[config.mk]
export PLATFORM = ihp-sg13g2
export DESIGN_NAME = bnnseq_test_driver_flat
export DESIGN_NICKNAME = d
export VERILOG_FILES = /design/src/rtl/bnnseq_test_driver_if.sv /design/src/rtl/bnnseq_test_driver.sv /design/src/flat_wrapper.sv
export SDC_FILE = /design/constraint.sdc
export NUM_CORES = 1
export LEC_CHECK = 0
export BUFFER_PORTS_ARGS = -buffer_cell sg13g2_buf_2
export CAP_MARGIN = 25
export CORE_ASPECT_RATIO = 1.1
export CORE_MARGIN = 20
export CORE_UTILIZATION = 52
export CTS_CLUSTER_SIZE = 8
export DETAILED_ROUTE_END_ITERATION = 8
export HOLD_SLACK_MARGIN = 0.1
export PLACE_DENSITY = 0.91
export SLEW_MARGIN = 20
export SYNTH_ARGS = -nofsm -noshare
export SYNTH_HDL_FRONTEND = slang
export SYNTH_SLANG_ARGS = --single-unit
[constraint.sdc]
create_clock -name clk -period 4.6 [get_ports clk]
set_clock_uncertainty 0.15 [all_clocks]
set_input_delay 0.69 -clock clk [delete_from_list [all_inputs] [get_ports clk]]
set_output_delay 0.69 -clock clk [all_outputs]
set_load 0.1 [all_outputs]
[src/rtl/bnnseq_test_driver_if.sv]
// Result handshake between the BNN test driver and whatever consumes its per-sample results.
interface bnnseq_test_driver_if #(
  parameter int IDX_W = 10,
  parameter int CLS_W = 2
);
  logic             res_valid;
  logic             res_ready;
  logic [IDX_W-1:0] res_index;
  logic [CLS_W-1:0] res_class;

  modport master (output res_valid, res_index, res_class, input res_ready);
  modport slave  (input res_valid, res_index, res_class, output res_ready);
endinterface

[src/rtl/bnnseq_test_driver.sv]
// Walks a test ROM through a sequential BNN and emits one classified result per sample.
// Latency: FEAT_CNT+HIDDEN_CNT+3 cycles per sample with res_ready high.
// Backpressure: EMIT holds res_valid/res_index/res_class until res_ready is sampled high.
module bnnseq_test_driver #(
  parameter int FEAT_CNT   = 19,
  parameter int HIDDEN_CNT = 40,
  parameter int FEAT_BITS  = 4,
  parameter int CLASS_CNT  = 3,
  parameter int TEST_CNT   = 1000,
  localparam int IDX_W    = $clog2(TEST_CNT),
  localparam int CLS_W    = $clog2(CLASS_CNT),
  localparam int CNT_W    = $clog2(TEST_CNT + 1),
  localparam int SMP_W    = FEAT_BITS * FEAT_CNT,
  localparam int WAIT_CYC = FEAT_CNT + HIDDEN_CNT,
  localparam int WAIT_W   = $clog2(WAIT_CYC + 1)
) (
  input  logic                       clk,
  input  logic                       rst,
  input  logic                       start,
  output logic [IDX_W-1:0]           mem_addr,
  output logic                       mem_en,
  input  logic [SMP_W-1:0]           mem_data,
  output logic [SMP_W-1:0]           features,
  output logic                       bnn_rst,
  input  logic [CLS_W-1:0]           prediction,
  bnnseq_test_driver_if.master       res,
  output logic [CLASS_CNT*CNT_W-1:0] class_hist,
  output logic [CNT_W-1:0]           bad_cnt,
  output logic                       busy,
  output logic                       done
);

  typedef enum logic [2:0] {S_IDLE, S_FETCH, S_LOAD, S_RUN, S_EMIT, S_DONE} state_t;

  state_t           state;
  logic [IDX_W-1:0] index;
  logic [WAIT_W-1:0] cnt;
  logic [CLS_W-1:0] class_q;
  logic             valid_q;
  logic [CNT_W-1:0] hist_q [CLASS_CNT];

  assign mem_addr      = index;
  assign res.res_valid = valid_q;
  assign res.res_index = index;
  assign res.res_class = class_q;

  for (genvar c = 0; c < CLASS_CNT; c++) begin : g_hist
    assign class_hist[c*CNT_W +: CNT_W] = hist_q[c];
  end

  always_ff @(posedge clk or posedge rst) begin
    if (rst) begin
      state    <= S_IDLE;
      index    <= '0;
      cnt      <= '0;
      features <= '0;
      class_q  <= '0;
      for (int c = 0; c < CLASS_CNT; c++) hist_q[c] <= '0;
      bad_cnt  <= '0;
      valid_q  <= 1'b0;
      mem_en   <= 1'b0;
      busy     <= 1'b0;
      done     <= 1'b0;
      bnn_rst  <= 1'b1;
    end else begin
      case (state)
        S_IDLE, S_DONE: begin
          if (start) begin
            state   <= S_FETCH;
            index   <= '0;
            for (int c = 0; c < CLASS_CNT; c++) hist_q[c] <= '0;
            bad_cnt <= '0;
            mem_en  <= 1'b1;
            busy    <= 1'b1;
            done    <= 1'b0;
          end
        end
        S_FETCH: begin
          state  <= S_LOAD;
          mem_en <= 1'b0;
        end
        S_LOAD: begin
          // ROM data is valid this cycle; BNN leaves reset with a stable sample.
          state    <= S_RUN;
          features <= mem_data;
          bnn_rst  <= 1'b0;
          cnt      <= '0;
        end
        S_RUN: begin
          if (cnt == WAIT_W'(WAIT_CYC - 1)) begin
            state   <= S_EMIT;
            class_q <= prediction;
            bnn_rst <= 1'b1;
            valid_q <= 1'b1;
            if (int'(prediction) < CLASS_CNT) begin
              if (hist_q[prediction] != CNT_W'(TEST_CNT))
                hist_q[prediction] <= hist_q[prediction] + 1'b1;
            end else if (bad_cnt != CNT_W'(TEST_CNT)) begin
              bad_cnt <= bad_cnt + 1'b1;
            end
          end else begin
            cnt <= cnt + 1'b1;
          end
        end
        S_EMIT: begin
          if (res.res_ready) begin
            valid_q <= 1'b0;
            if (index == IDX_W'(TEST_CNT - 1)) begin
              state <= S_DONE;
              busy  <= 1'b0;
              done  <= 1'b1;
            end else begin
              state  <= S_FETCH;
              index  <= index + 1'b1;
              mem_en <= 1'b1;
            end
          end
        end
        default: state <= S_IDLE;
      endcase
    end
  end

endmodule

[src/flat_wrapper.sv]
// flat-port wrapper written by rule: the top's interface ports become plain ports
module bnnseq_test_driver_flat 
#(
  parameter int FEAT_CNT   = 19,
  parameter int HIDDEN_CNT = 40,
  parameter int FEAT_BITS  = 4,
  parameter int CLASS_CNT  = 3,
  parameter int TEST_CNT   = 1000,
  localparam int IDX_W    = $clog2(TEST_CNT),
  localparam int CLS_W    = $clog2(CLASS_CNT),
  localparam int CNT_W    = $clog2(TEST_CNT + 1),
  localparam int SMP_W    = FEAT_BITS * FEAT_CNT,
  localparam int WAIT_CYC = FEAT_CNT + HIDDEN_CNT,
  localparam int WAIT_W   = $clog2(WAIT_CYC + 1)
)
  (clk, rst, start, mem_addr, mem_en, mem_data, features, bnn_rst, prediction, class_hist, bad_cnt, busy, done, res_res_valid, res_res_index, res_res_class, res_res_ready);
  bnnseq_test_driver_if #(.IDX_W(($clog2(TEST_CNT))), .CLS_W(($clog2(CLASS_CNT)))) res_i ();
  input  logic clk;
  input  logic rst;
  input  logic start;
  output logic [IDX_W-1:0] mem_addr;
  output logic mem_en;
  input  logic [SMP_W-1:0] mem_data;
  output logic [SMP_W-1:0] features;
  output logic bnn_rst;
  input  logic [CLS_W-1:0] prediction;
  output logic [CLASS_CNT*CNT_W-1:0] class_hist;
  output logic [CNT_W-1:0] bad_cnt;
  output logic busy;
  output logic done;
  output wire logic [$bits(res_i.res_valid)-1:0] res_res_valid;
  output wire logic [$bits(res_i.res_index)-1:0] res_res_index;
  output wire logic [$bits(res_i.res_class)-1:0] res_res_class;
  input wire logic [$bits(res_i.res_ready)-1:0] res_res_ready;
  assign res_res_valid = res_i.res_valid;
  assign res_res_index = res_i.res_index;
  assign res_res_class = res_i.res_class;
  assign res_i.res_ready = res_res_ready;
  bnnseq_test_driver #(.FEAT_CNT(FEAT_CNT), .HIDDEN_CNT(HIDDEN_CNT), .FEAT_BITS(FEAT_BITS), .CLASS_CNT(CLASS_CNT), .TEST_CNT(TEST_CNT)) u_core (.clk(clk), .rst(rst), .start(start), .mem_addr(mem_addr), .mem_en(mem_en), .mem_data(mem_data), .features(features), .bnn_rst(bnn_rst), .prediction(prediction), .res(res_i), .class_hist(class_hist), .bad_cnt(bad_cnt), .busy(busy), .done(done));
endmodule
---- After elaboration in Yosys (flattened, before gate mapping) ----
Cells that the tools add are included.
cells by class
  bitwise logic cells ..................... 1
  multiplexer cells ....................... 41
  add/sub/neg operators ................... 4
  reduce and logical (&&, ||, !) cells .... 18
  $lt $le $gt $ge ......................... 3
  equal/unequal tests ..................... 19
operators with widths
  kind                                                 number
  2-to-1 mux 30 bit                                    4
  2-to-1 mux 10 bit                                    9
  case mux 30 bit (2 select lines)                     1
  case mux 10 bit (2 select lines)                     2
  adder 10 x 1 -> 10 bit, second input constant        3
  bitwise mux 30 bit                                   1
  binary-select mux 10 bit (select 2 bit)              1
  demux 10 bit (select 2 bit)                          1
  != test 10 bit, second input constant                2
  case mux 3 bit (5 select lines)                      1
  2-to-1 mux 3 bit                                     4
  case mux 6 bit (2 select lines)                      1
  AND reduction 4 bit                                  3
  equality test 10 bit, second input constant          1
  2-to-1 mux 1 bit                                     10
  != test 2 x 1 -> 1 bit, second input constant        5
  != test 2 bit, second input constant                 5
  AND reduction 5 bit                                  2
  case mux 1 bit (2 select lines)                      4
  nonzero test 2 bit                                   4
  adder 6 x 1 -> 6 bit, second input constant          1
  equality test 3 x 2 -> 1 bit, second input constant  2
  equality test 3 bit, second input constant           2
  equality test 6 bit, second input constant           1
  13 further kinds                                     16
storage, ports and cells
  logic and storage cells ................. 100
  input port bits ......................... 82
  register bits ........................... 142
  output and inout port bits .............. 143

---- Longest topological paths before layout ----
Gate-level depths: netlist of the first run.
  depth in word-level cells ............... 10
  depth in mapped cells ................... 12
  depth with buffers taken out ............ 7

---- Worst setup path after synthesis of the first run ----
No wires, ideal clock.
  path type ............................... input port to flip-flop
  start point ............................. input port prediction[1]
  end point ............................... register u_core.hist_q, in the netlist u_core.class_hist[5]
  path buffers ............................ 4
  setup time .............................. 0.123 ns
  required time ........................... 4.327 ns
  data arrival time ....................... 1.836 ns
  setup slack ............................. 2.491 ns
  cell stages on the path ................. 11
  cells stage by stage .................... buf_16 -> buf_16 -> mux2_1 -> a22oi_1 -> nand4_1 -> or4_1 -> buf_4 -> nor2b_2 -> nand3_1 -> buf_8 -> o21ai_1
between the ends
  longest elaborated chain between the ends .. 10
  elaborated cells on any way between the ends .. 20
  those cells by class .................... add/sub (1); order compare (3); eq/ne (3); mux (10); bitwise (1); reduce/logical (2)
RTL lines
  element                                                                       RTL line                                            source
  start, declared                                                               flat_wrapper.sv:26                                  input logic [CLS_W-1:0] prediction;
  NOT 2 -> 3 bit (not written as such)                                          bnnseq_test_driver.sv:96, bnnseq_test_driver.sv:97
  binary-select mux 10 bit (select 2 bit), or another cell as far along         bnnseq_test_driver.sv:96, bnnseq_test_driver.sv:97
  2-to-1 mux 10 bit (not written as such) or logical AND 1 bit (tied branches)  bnnseq_test_driver.sv:96, bnnseq_test_driver.sv:97
  2-to-1 mux 10 bit (on tied branches)                                          bnnseq_test_driver.sv:96, bnnseq_test_driver.sv:97
  adder 10 x 1 -> 10 bit or demux 10 bit (select 2 bit) (tied branches)         bnnseq_test_driver.sv:97                            hist_q[prediction] <= hist_q[prediction] + 1'b1;
  bitwise mux 30 bit                                                            bnnseq_test_driver.sv:97
  2-to-1 mux 30 bit                                                             bnnseq_test_driver.sv:96                            if (hist_q[prediction] != CNT_W'(TEST_CNT))
  2-to-1 mux 30 bit                                                             bnnseq_test_driver.sv:95                            if (int'(prediction) < CLASS_CNT) begin
  2-to-1 mux 30 bit                                                             bnnseq_test_driver.sv:90                            if (cnt == WAIT_W'(WAIT_CYC - 1)) begin
  case mux 30 bit (2 select lines)                                              bnnseq_test_driver.sv:66                            case (state)
  end signal, assigned by index                                                 bnnseq_test_driver.sv:97
  end, declared                                                                 bnnseq_test_driver.sv:40                            logic [CNT_W-1:0] hist_q [CLASS_CNT];
Several ways; a longest one is shown, not always the timed one. The select of a mux whose other input is x is not followed.
A chain may end at the register's enable or synchronous reset.

---- Final worst setup path of the first run ----
  start point ............................. input port prediction[1]
  end point ............................... register u_core.hist_q, in the netlist u_core.class_hist[15]
The elaborated chain is that of the path after synthesis.

==> results.json, run 1 <==
{
  "netlist.area_leader.share": 0.593,
  "yosys-top-cells-area": "dfrbpq_1 (59%), mux2_1 (12%), o21ai_1 (4.3%)",
  "holdBufCountCts": 0,
  "root_buffer": "buf_8",
  "drtPass1Iterations": 4,
  "rsz0062_at_grt": "false",
  "drv_fanout": 1,
  "ys.flop_type": "dfrbpq_1",
  "syn_area_um2": 11700,
  "synth_xor_area_frac": 0.0260,
  "period_minus_slack_ns": 2.40,
  "grt_pass1_wl_mm": 40.1,
  "max-slew-margin-rel": 0.826,
  "cpMostUsedCell": "buf_1",
  "crit_arrival_ns": 2.48,
  "synthCells": 547,
  "num_vias": 4980,
  "final_util": 0.702,
  "violations": "max-fanout violations",
  "syn_nets": 629,
  "critPathTopFamily": "simple AND/OR/NAND/NOR gates",
  "final_nets": 910,
  "yosys.area.top_type": "dfrbpq_1",
  "seq_area_frac_synth": 0.593,
  "outcome": "finished, violations left",
  "synthToLayoutAreaGrowth_pct": 29.1,
  "synthTopCellsByCount": "dfrbpq_1 (142), mux2_1 (79), o21ai_1 (56), nand2_1 (55)",
  "rrSetupSlack_ns": 2.53,
  "max_slew.worst_pin.slew_ns": 0.436,
  "yosysWarningCount": 1,
  "p_per_area_nw_per_um2": 396,
  "ios": 225,
  "drt_iter0_markers": 287,
  "holdWs_ns": 0.146,
  "drv_slew": 0,
  "max_stage_delay_ns": 0.31,
  "r2r_cells": 8,
  "synth_mux_area_frac": 0.138,
  "crit_slowest_cell": "or4_1",
  "cts_tree": "built",
  "avgSynthCellArea_um2": 21.4,
  "track_usage": 0.0974,
  "synth_compound_area_frac": 0.0734,
  "reg2reg_from": "u_core.state[2]$_DFFE_PP0P_",
  "power.leakage_nw": 536,
  "period_share": 0.522,
  "antenna_found_initial": 0,
  "io_buffers": 224,
  "cp-start-kind": "input port",
  "endpoint": "u_core.class_hist[15]$_DFFE_PP0P_",
  "clk_pin_slew_ns": 0.03,
  "drive_gt1_frac": 0.352,
  "worstPathMaxFanout": 8,
  "fp.dieH_um": 198,
  "clkPwrFrac": 0.249,
  "ant_nets": 0,
  "hold_path_class": "reg -> reg",
  "core_um2": 21600,
  "initial_utilization": 0.544,
  "cts_sinks": 142,
  "yosys.area_share.simple": 0.115,
  "cts_setup_buffers": 0,
  "antenna_cells": 0,
  "cp-end-kind": "register",
  "grt_max_degree": 17,
  "n_tap_cell": 0,
  "synth_most_common_cell": "dfrbpq_1",
  "p_switching_mw": 2.18,
  "final_hold_viol_count": 0,
  "grt.overflow.total": 0,
  "peakVddDrop_v": 0.00990,
  "routedWlPerCell_um": 32.0,
  "htreeDepth": 5,
  "numCtsBuffers": 49,
  "crit_path_cell_trace": "buf_2 > buf_1 > buf_1 > mux2_1 > a22oi_1 > nand4_1 > or4_1 > nor2b_2 > nand2_1 > buf_1 > o21ai_1",
  "clk_path_buf_depth": 3,
  "route.detailed.drc": 0,
  "finalSetupTns_ns": 0,
  "worstPathRequired_ns": 4.68,
  "ys_ff_latch": 142,
  "setup_violations": 0,
  "ctsResizeCount": 0,
  "critical_path_buf_inv_count": 4,
  "die-area_um2": 36200,
  "dp_hpwl_mm": 20.4,
  "fp.dieW_um": 183,
  "fmax_ghz": 0.417,
  "comb_power_share": 0.358,
  "swShare": 0.364,
  "synth.distinct_cells": 35,
  "synth_comb_area_leader": "multiplexers",
  "grt_pass1_vias": 5212,
  "wirelength_mm": 26.9,
  "cp.depth": 11,
  "p_seq_frac": 0.393,
  "gp_congestion": 0.589,
  "rows": 40,
  "r2r_end": "u_core.features[12]$_DFFE_PP0P_",
  "internal_power_mw": 3.81,
  "worstSetupPathType": "in -> reg",
  "insertion_delay_ns": 0.36,
  "startpoint": "prediction[1]",
  "vias_per_cell": 5.93,
  "max-cap-violations": 0
}
[cell families after synthesis]
| logic type | Yosys count |
|---|---|
| AND/OR/NAND/NOR | 150 |
| flip-flops | 142 |
| AO/OA/AOI/OAI | 88 |
| multiplexers | 88 |
| buffers and inverters | 58 |
| XOR/XNOR | 21 |
[per-stage QoR]
stage	std cells	setup WS (ns)	cell area (um^2)	power, mW
after detailed placement	777	1.85	13600	4.48
after CTS	840	2.22	15100	6.01
final	840	2.20	15100	5.99
after global placement	777	1.91	13600	4.45
after global routing	840	2.11	15100	6.16
after floorplan	547	1.13	11700	4.06
[worst min-delay path by stage]
stage	cells past startpoint	end	from	slack (ns)
floorplan	2	u_core.cnt[4]$_DFFE_PP0P_	u_core.cnt[4]$_DFFE_PP0P_	0.12
global placement	2	u_core.res.res_class[1]$_DFFE_PP0P_	u_core.res.res_class[1]$_DFFE_PP0P_	0.13
detailed placement	2	u_core.res.res_class[0]$_DFFE_PP0P_	u_core.res.res_class[0]$_DFFE_PP0P_	0.14
CTS	2	u_core.res.res_class[0]$_DFFE_PP0P_	u_core.res.res_class[0]$_DFFE_PP0P_	0.15
global route	2	u_core.res.res_class[0]$_DFFE_PP0P_	u_core.res.res_class[0]$_DFFE_PP0P_	0.16
finish	2	u_core.mem_en$_DFFE_PP0P_	u_core.mem_en$_DFFE_PP0P_	0.15
[layout by cell type (no fill, tap or decap), types with 16 or more instances in the layout]
cell      count
dfrbpq_1    142
nor2_1       27
o21ai_1      56
buf_2       224
buf_16       16
buf_8        33
nand2_1      55
buf_1        50
inv_1        27
mux2_1       79
[power groups by stage]
stage	Clock [mW]	Sequential, mW	Combinational [mW]
6_report	1.49	2.35	2.15
5_1_grt	1.57	2.38	2.21
4_1_cts	1.50	2.35	2.15
3_5_place_dp	0	2.35	2.13
3_3_place_gp	0	2.34	2.11
2_1_floorplan	0	3.52	0.542
[state kept, by name (all words and copies together) (netlist names)]
register              cells
u_core.bnn_rst            1
u_core.state              3
u_core.features          76
u_core.busy               1
u_core.res.res_valid      1
u_core.cnt                6
u_core.done               1
u_core.bad_cnt           10
u_core.mem_addr          10
u_core.class_hist        30
u_core.mem_en             1
u_core.res.res_class      2
[worst reg2reg max path: stages, from the launching register on]
cell and delay (ns):
dfrbpq_1 0.18, inv_1 0.08, nand2_1 0.08, nor2_1 0.36
buf_1 0.22, buf_1 0.19, buf_1 0.26, buf_1 0.22
mux2_1 0.21
[routing by layer]
metal	routed length [um]	global-route usage
Metal5	0	0
Metal2	14400	0.248
Metal4	427	0.00112
Metal3	12000	0.151
[layout make-up]
class                           instances  area (um^2)
Clock buffer                           49         1500
Clock inverter                         14         76.2
Fill cell                             906         6410
Inverter                               14         78.0
Multi-Input combinational cell        347         4130
Sequential cell                       142         6960
Timing Repair Buffer                  274         2400
Power figures use the tool's default switching activity.
==> run 2: changes to the inputs <==
Settings changed: CORE_UTILIZATION 52 to 47, PLACE_DENSITY 0.91 to 0.87.
Clock period 4.6 ns to 2.05 ns, I/O delays scaled along.
==> run 2 against run 1 <==
Net effect: the flow still finishes with violations (max-fanout violations); utilization fell by 2.3 points; die area increased by 8.4%; first-iteration DRC count increased by 22%; largest power group unchanged; hold slack lost 0.013 ns.
==> results.json, run 2 (same netlist as run 1, synthesis figures left out) <==
{
  "outcome": "finished, violations left",
  "violations": "max-fanout violations",
  "cts_sinks": 142,
  "fp.dieW_um": 191,
  "worstHoldPathCells": 2,
  "drive_gt1_frac": 0.333,
  "numCtsBuffers": 49,
  "cp-end-kind": "register",
  "grt_pass1_vias": 5779,
  "dp.cells": 795,
  "largest_register": "u_core.features",
  "ant_nets": 0,
  "setup_violations": 0,
  "htreeDepth": 5,
  "ios": 225,
  "clk_pin_slew_ns": 0.03,
  "rows": 43,
  "final_cells": 936,
  "drv_fanout": 1,
  "fmax_ghz": 0.571,
  "gp_congestion": 0.589,
  "root_buffer": "buf_8",
  "critPathTopFamily": "simple AND/OR/NAND/NOR gates",
  "worstPathRequired_ns": 2.13,
  "ctsResizeCount": 0,
  "min_to": "u_core.res.res_class[0]$_DFFE_PP0P_",
  "clk_path_buf_depth": 3,
  "max-cap-violations": 0,
  "post_dp_cell_area_um2": 13700,
  "num_vias": 5660,
  "crit_path_cell_trace": "mux2_2 > a22oi_1 > or3_1 > or4_1 > nor2b_2 > nand3_1 > buf_2 > o21ai_1",
  "max_stage_delay_ns": 0.20,
  "routedWlPerCell_um": 34.3,
  "wl_metal2_mm": 17.5,
  "metal3WireLength_mm": 13.3,
  "antenna_found_initial": 0,
  "finalSetupTns_ns": 0,
  "final_nets": 1006,
  "peakVddDrop_v": 0.00842,
  "layout_common_cells": "buf_2 (237), dfrbpq_1 (142), mux2_1 (79)",
  "dp_hpwl_mm": 20.2,
  "max_slew.worst_pin.slew_ns": 0.395,
  "grt_max_degree": 17,
  "vias_per_cell": 6.05,
  "route.detailed.drc": 0,
  "cts_tree": "built",
  "reg2reg_from": "u_core.class_hist[25]$_DFFE_PP0P_",
  "antenna_cells": 0,
  "cp.depth": 8,
  "wirelength_mm": 32.1,
  "drt_iter0_markers": 350,
  "track_usage": 0.108,
  "core_um2": 24400,
  "worstSetupPathType": "reg -> reg",
  "drtPass1Iterations": 5,
  "max-slew-margin-rel": 0.842,
  "period_minus_slack_ns": 1.75,
  "r2r_cells": 8,
  "p_per_area_nw_per_um2": 831,
  "critical_path_buf_inv_count": 1,
  "largest_register_ffs": 76,
  "n_tap_cell": 0,
  "initial_utilization": 0.480,
  "dr_wl_metal4_mm": 1.29,
  "fin_area_um2": 16600,
  "final_common_cell": "buf_2",
  "crit_slowest_cell": "dfrbpq_1",
  "cp-start-kind": "register",
  "grt_pass1_wl_mm": 46.7,
  "rsz0062_at_grt": "false",
  "insertion_delay_ns": 0.37,
  "final_hold_viol_count": 0,
  "crit_arrival_ns": 1.83,
  "r2r_end": "u_core.class_hist[29]$_DFFE_PP0P_",
  "drv_slew": 0,
  "grt.overflow.total": 0,
  "hold_path_class": "reg -> reg",
  "synthToLayoutAreaGrowth_pct": 41.5,
  "io_buffers": 224,
  "power.leakage_nw": 659,
  "die-area_um2": 39200,
  "hp-start": "u_core.res.res_class[0]$_DFFE_PP0P_",
  "period_share": 0.854,
  "fp.dieH_um": 206,
  "rrSetupSlack_ns": 0.30,
  "worstPathMaxFanout": 8
}
[run 2: cell count changes in the layout (fill, tap and decap cells not counted)]
cell / delta
dlygate4sd3_1: +78
buf_2: +13
buf_1: +3
buf_4: +1
buf_8: +1
inv_1: -1
inv_2: +1
[run 2: routing by layer]
layer   share of wire  track usage
Metal2           0.55        0.289
Metal3           0.41        0.154
Metal4          0.040      0.00367
Metal5        0.00059            0
[run 2: cell type report]
class                   count  area [um^2]
clock buffers              49         1500
clock inverters            14         76.2
fillers                  1031         7830
inverters                  14         79.8
multi-input cells         347         4130
flip-flops and latches    142         6960
repair buffers            370         3850
[run 2: how the worst max path moves through the flow]
stage / endpoint / slack, ns / startpoint
CTS: u_core.class_hist[29]$_DFFE_PP0P_ / 0.32 / u_core.class_hist[25]$_DFFE_PP0P_
detailed placement: u_core.class_hist[29]$_DFFE_PP0P_ / 0.04 / prediction[1]
floorplan: u_core.bad_cnt[0]$_DFFE_PP0P_ / 0.15 / rst
global route: u_core.class_hist[24]$_DFFE_PP0P_ / 0.19 / u_core.class_hist[25]$_DFFE_PP0P_
finish: u_core.class_hist[29]$_DFFE_PP0P_ / 0.30 / u_core.class_hist[25]$_DFFE_PP0P_
global placement: u_core.class_hist[29]$_DFFE_PP0P_ / 0.07 / prediction[1]
[run 2: through the flow]
stage	setup WS [ns]	util	total power [mW]	hold WS, ns
2_1_floorplan	0.147	-	9.09	0.122
3_3_place_gp	0.0682	0.563	10.0	0.124
3_5_place_dp	0.0392	0.563	10.1	0.126
4_1_cts	0.324	0.680	13.6	0.133
5_1_grt	0.195	0.680	14.1	0.148
6_report	0.299	0.680	13.8	0.133
[run 2: where the power goes]
part | switching, mW | internal (mW)
registers | 0.389 | 4.96
clock network | 1.05 | 2.33
logic | 3.67 | 1.38
total | 5.11 | 8.67
[run 2: timing repair]
item	4_1_cts	5_1_grt
hold endpoints to repair	78	0
setup buffers	0	0
hold buffers	78	0
[run 2: tightest hold or removal path, cell delays in order, from the launching register on]
cell	delay (ns)
dfrbpq_1	0.17
nand2_1	0.04
o21ai_1	0.04
==> run 3: changes to the inputs <==
Settings changed: REMOVE_ABC_BUFFERS set to 1.
==> run 3 against run 2 <==
Net effect: the flow still finishes with violations (max-fanout violations); total power fell by 1.1%; cell area hardly changed; routed wire length shrank 5.5%; critical path type is now in -> reg; non-clock buffer count shrank 3; critical endpoint is now u_core.class_hist[1]$_DFFE_PP0P_; sequential share of layout area about the same.
==> results.json, run 3 (same netlist as run 1, synthesis figures left out) <==
{
  "drv_slew": 0,
  "cpMostUsedCell": "buf_8",
  "rows": 43,
  "dr_wl_metal4_mm": 1.23,
  "violations": "max-fanout violations",
  "cp-end-kind": "register",
  "synthToLayoutAreaGrowth_pct": 41.4,
  "drv_fanout": 1,
  "worstPathMaxFanout": 8,
  "max_slew.worst_pin.slew_ns": 0.396,
  "largest_register_ffs": 76,
  "p_seq_frac": 0.390,
  "dp_hpwl_mm": 20.2,
  "peakVddDrop_v": 0.0126,
  "cp-start-kind": "input port",
  "fp.dieW_um": 191,
  "p_per_area_nw_per_um2": 822,
  "crit_arrival_ns": 1.77,
  "n_tap_cell": 0,
  "final_common_cell": "buf_2",
  "max-slew-margin-rel": 0.842,
  "rsz0062_at_grt": "false",
  "cts_sinks": 142,
  "post_dp_cell_area_um2": 13800,
  "power_mw": 13.6,
  "period_share": 0.830,
  "ctsResizeCount": 0,
  "wirelength_mm": 30.4,
  "wl_metal2_mm": 18.2,
  "cts_tree": "built",
  "numCtsBuffers": 49,
  "initial_utilization": 0.480,
  "antenna_found_initial": 0,
  "fin_area_um2": 16600,
  "grt.overflow.total": 0,
  "crit_path_cell_trace": "buf_2 > buf_8 > mux2_2 > a22oi_1 > nand4_1 > or4_1 > buf_1 > a21oi_2 > buf_8 > nand2_1 > o21ai_1",
  "final_nets": 1003,
  "metal3WireLength_mm": 10.9,
  "clk_path_buf_depth": 3,
  "drtPass1Iterations": 4,
  "worstPathRequired_ns": 2.12,
  "dp.cells": 794,
  "grt_max_degree": 17,
  "final_cells": 933,
  "track_usage": 0.101,
  "io_buffers": 224,
  "ant_nets": 0,
  "swShare": 0.365,
  "period_minus_slack_ns": 1.70,
  "largest_register": "u_core.features",
  "internal_power_mw": 8.65,
  "place_ws_ns": 0.0430,
  "htreeDepth": 5,
  "setup_violations": 0,
  "outcome": "finished, violations left",
  "final_util": 0.679,
  "crit_slowest_cell": "or4_1",
  "insertion_delay_ns": 0.36,
  "clkPwrFrac": 0.249,
  "power.leakage_nw": 656,
  "fp.dieH_um": 206,
  "gp_congestion": 0.571,
  "drive_gt1_frac": 0.327,
  "hold_path_class": "in -> reg",
  "die-area_um2": 39200,
  "p_switching_mw": 4.98,
  "max-cap-violations": 0,
  "grt_pass1_wl_mm": 44.4,
  "core_um2": 24400,
  "holdWs_ns": 0.109,
  "antenna_cells": 0,
  "fmax_ghz": 0.587,
  "clk_pin_slew_ns": 0.03,
  "critical_path_buf_inv_count": 4,
  "worstSetupPathType": "in -> reg",
  "setup_slack_ns": 0.348,
  "ios": 225,
  "root_buffer": "buf_8",
  "routedWlPerCell_um": 32.5,
  "max_stage_delay_ns": 0.24,
  "finalSetupTns_ns": 0,
  "drt_iter0_markers": 292,
  "routed.top_layer": "Metal4",
  "critPathTopFamily": "buffers and inverters",
  "vias_per_cell": 6.08,
  "final_hold_viol_count": 0,
  "grt_pass1_vias": 5721,
  "comb_power_share": 0.361,
  "num_vias": 5676,
  "route.detailed.drc": 0,
  "layout_common_cells": "buf_2 (228), dfrbpq_1 (142), mux2_1 (79)"
}
-- run 3: changes by cell type in the layout (fill, tap and decap cells not counted), sizes merged --
cell	before	now
dlygate4sd3	78	76
buf	341	340
-- run 3: worst paths after layout --
check | from | to | slack [ns] | cells after the start
max | prediction[1] | u_core.class_hist[1]$_DFFE_PP0P_ | 0.35 | 11
min | res_res_ready | u_core.res.res_valid$_DFFE_PP0P_ | 0.11 | 4
max reg2reg | u_core.class_hist[0]$_DFFE_PP0P_ | u_core.class_hist[1]$_DFFE_PP0P_ | 0.36 | 9
min reg2reg | u_core.res.res_class[1]$_DFFE_PP0P_ | u_core.res.res_class[1]$_DFFE_PP0P_ | 0.13 | 2
max in group asynchronous | rst | u_core.features[3]$_DFFE_PP0P_ | 1.01 | 5
min in group asynchronous | rst | u_core.features[36]$_DFFE_PP0P_ | 0.30 | 3
-- run 3: worst register-to-register path, stage by stage, from the launching register on --
cell and delay (ns):
dfrbpq_1 0.20, mux2_2 0.15, a22oi_1 0.15, nand4_1 0.13, or4_1 0.24, buf_1 0.12
a21oi_2 0.15, buf_8 0.13, nand2_1 0.07, o21ai_1 0.06
-- run 3: final cells by class --
class                   instances  area, um^2
clock inverters                14        76.2
multi-input cells             347        4130
inverters                      14        78.0
repair buffers                367        3840
flip-flops and latches        142        6960
clock buffers                  49        1500
fillers                      1039        7830
-- run 3: what timing repair did --
| item | 4_1_cts | 5_1_grt |
|---|---|---|
| hold buffers | 76 | 0 |
| endpoints found under the hold margin | 76 | 0 |
| setup buffers | 0 | 0 |
-- run 3: metal layers --
layer / GRT usage / vias up
Metal4: 0.00620 / 0
Metal5: 0 / -
Metal2: 0.295 / 2758
Metal3: 0.125 / 158
Metal1: - / 2760
-- run 3: power by group through the flow --
| stage | Sequential, mW | Clock (mW) | Combinational (mW) |
|---|---|---|---|
| CTS | 5.28 | 3.37 | 4.86 |
| finish | 5.32 | 3.39 | 4.92 |
| global route | 5.38 | 3.54 | 5.08 |
| detailed placement | 5.30 | 0 | 4.76 |
| floorplan | 7.93 | 0 | 1.42 |
| global placement | 5.27 | 0 | 4.72 |
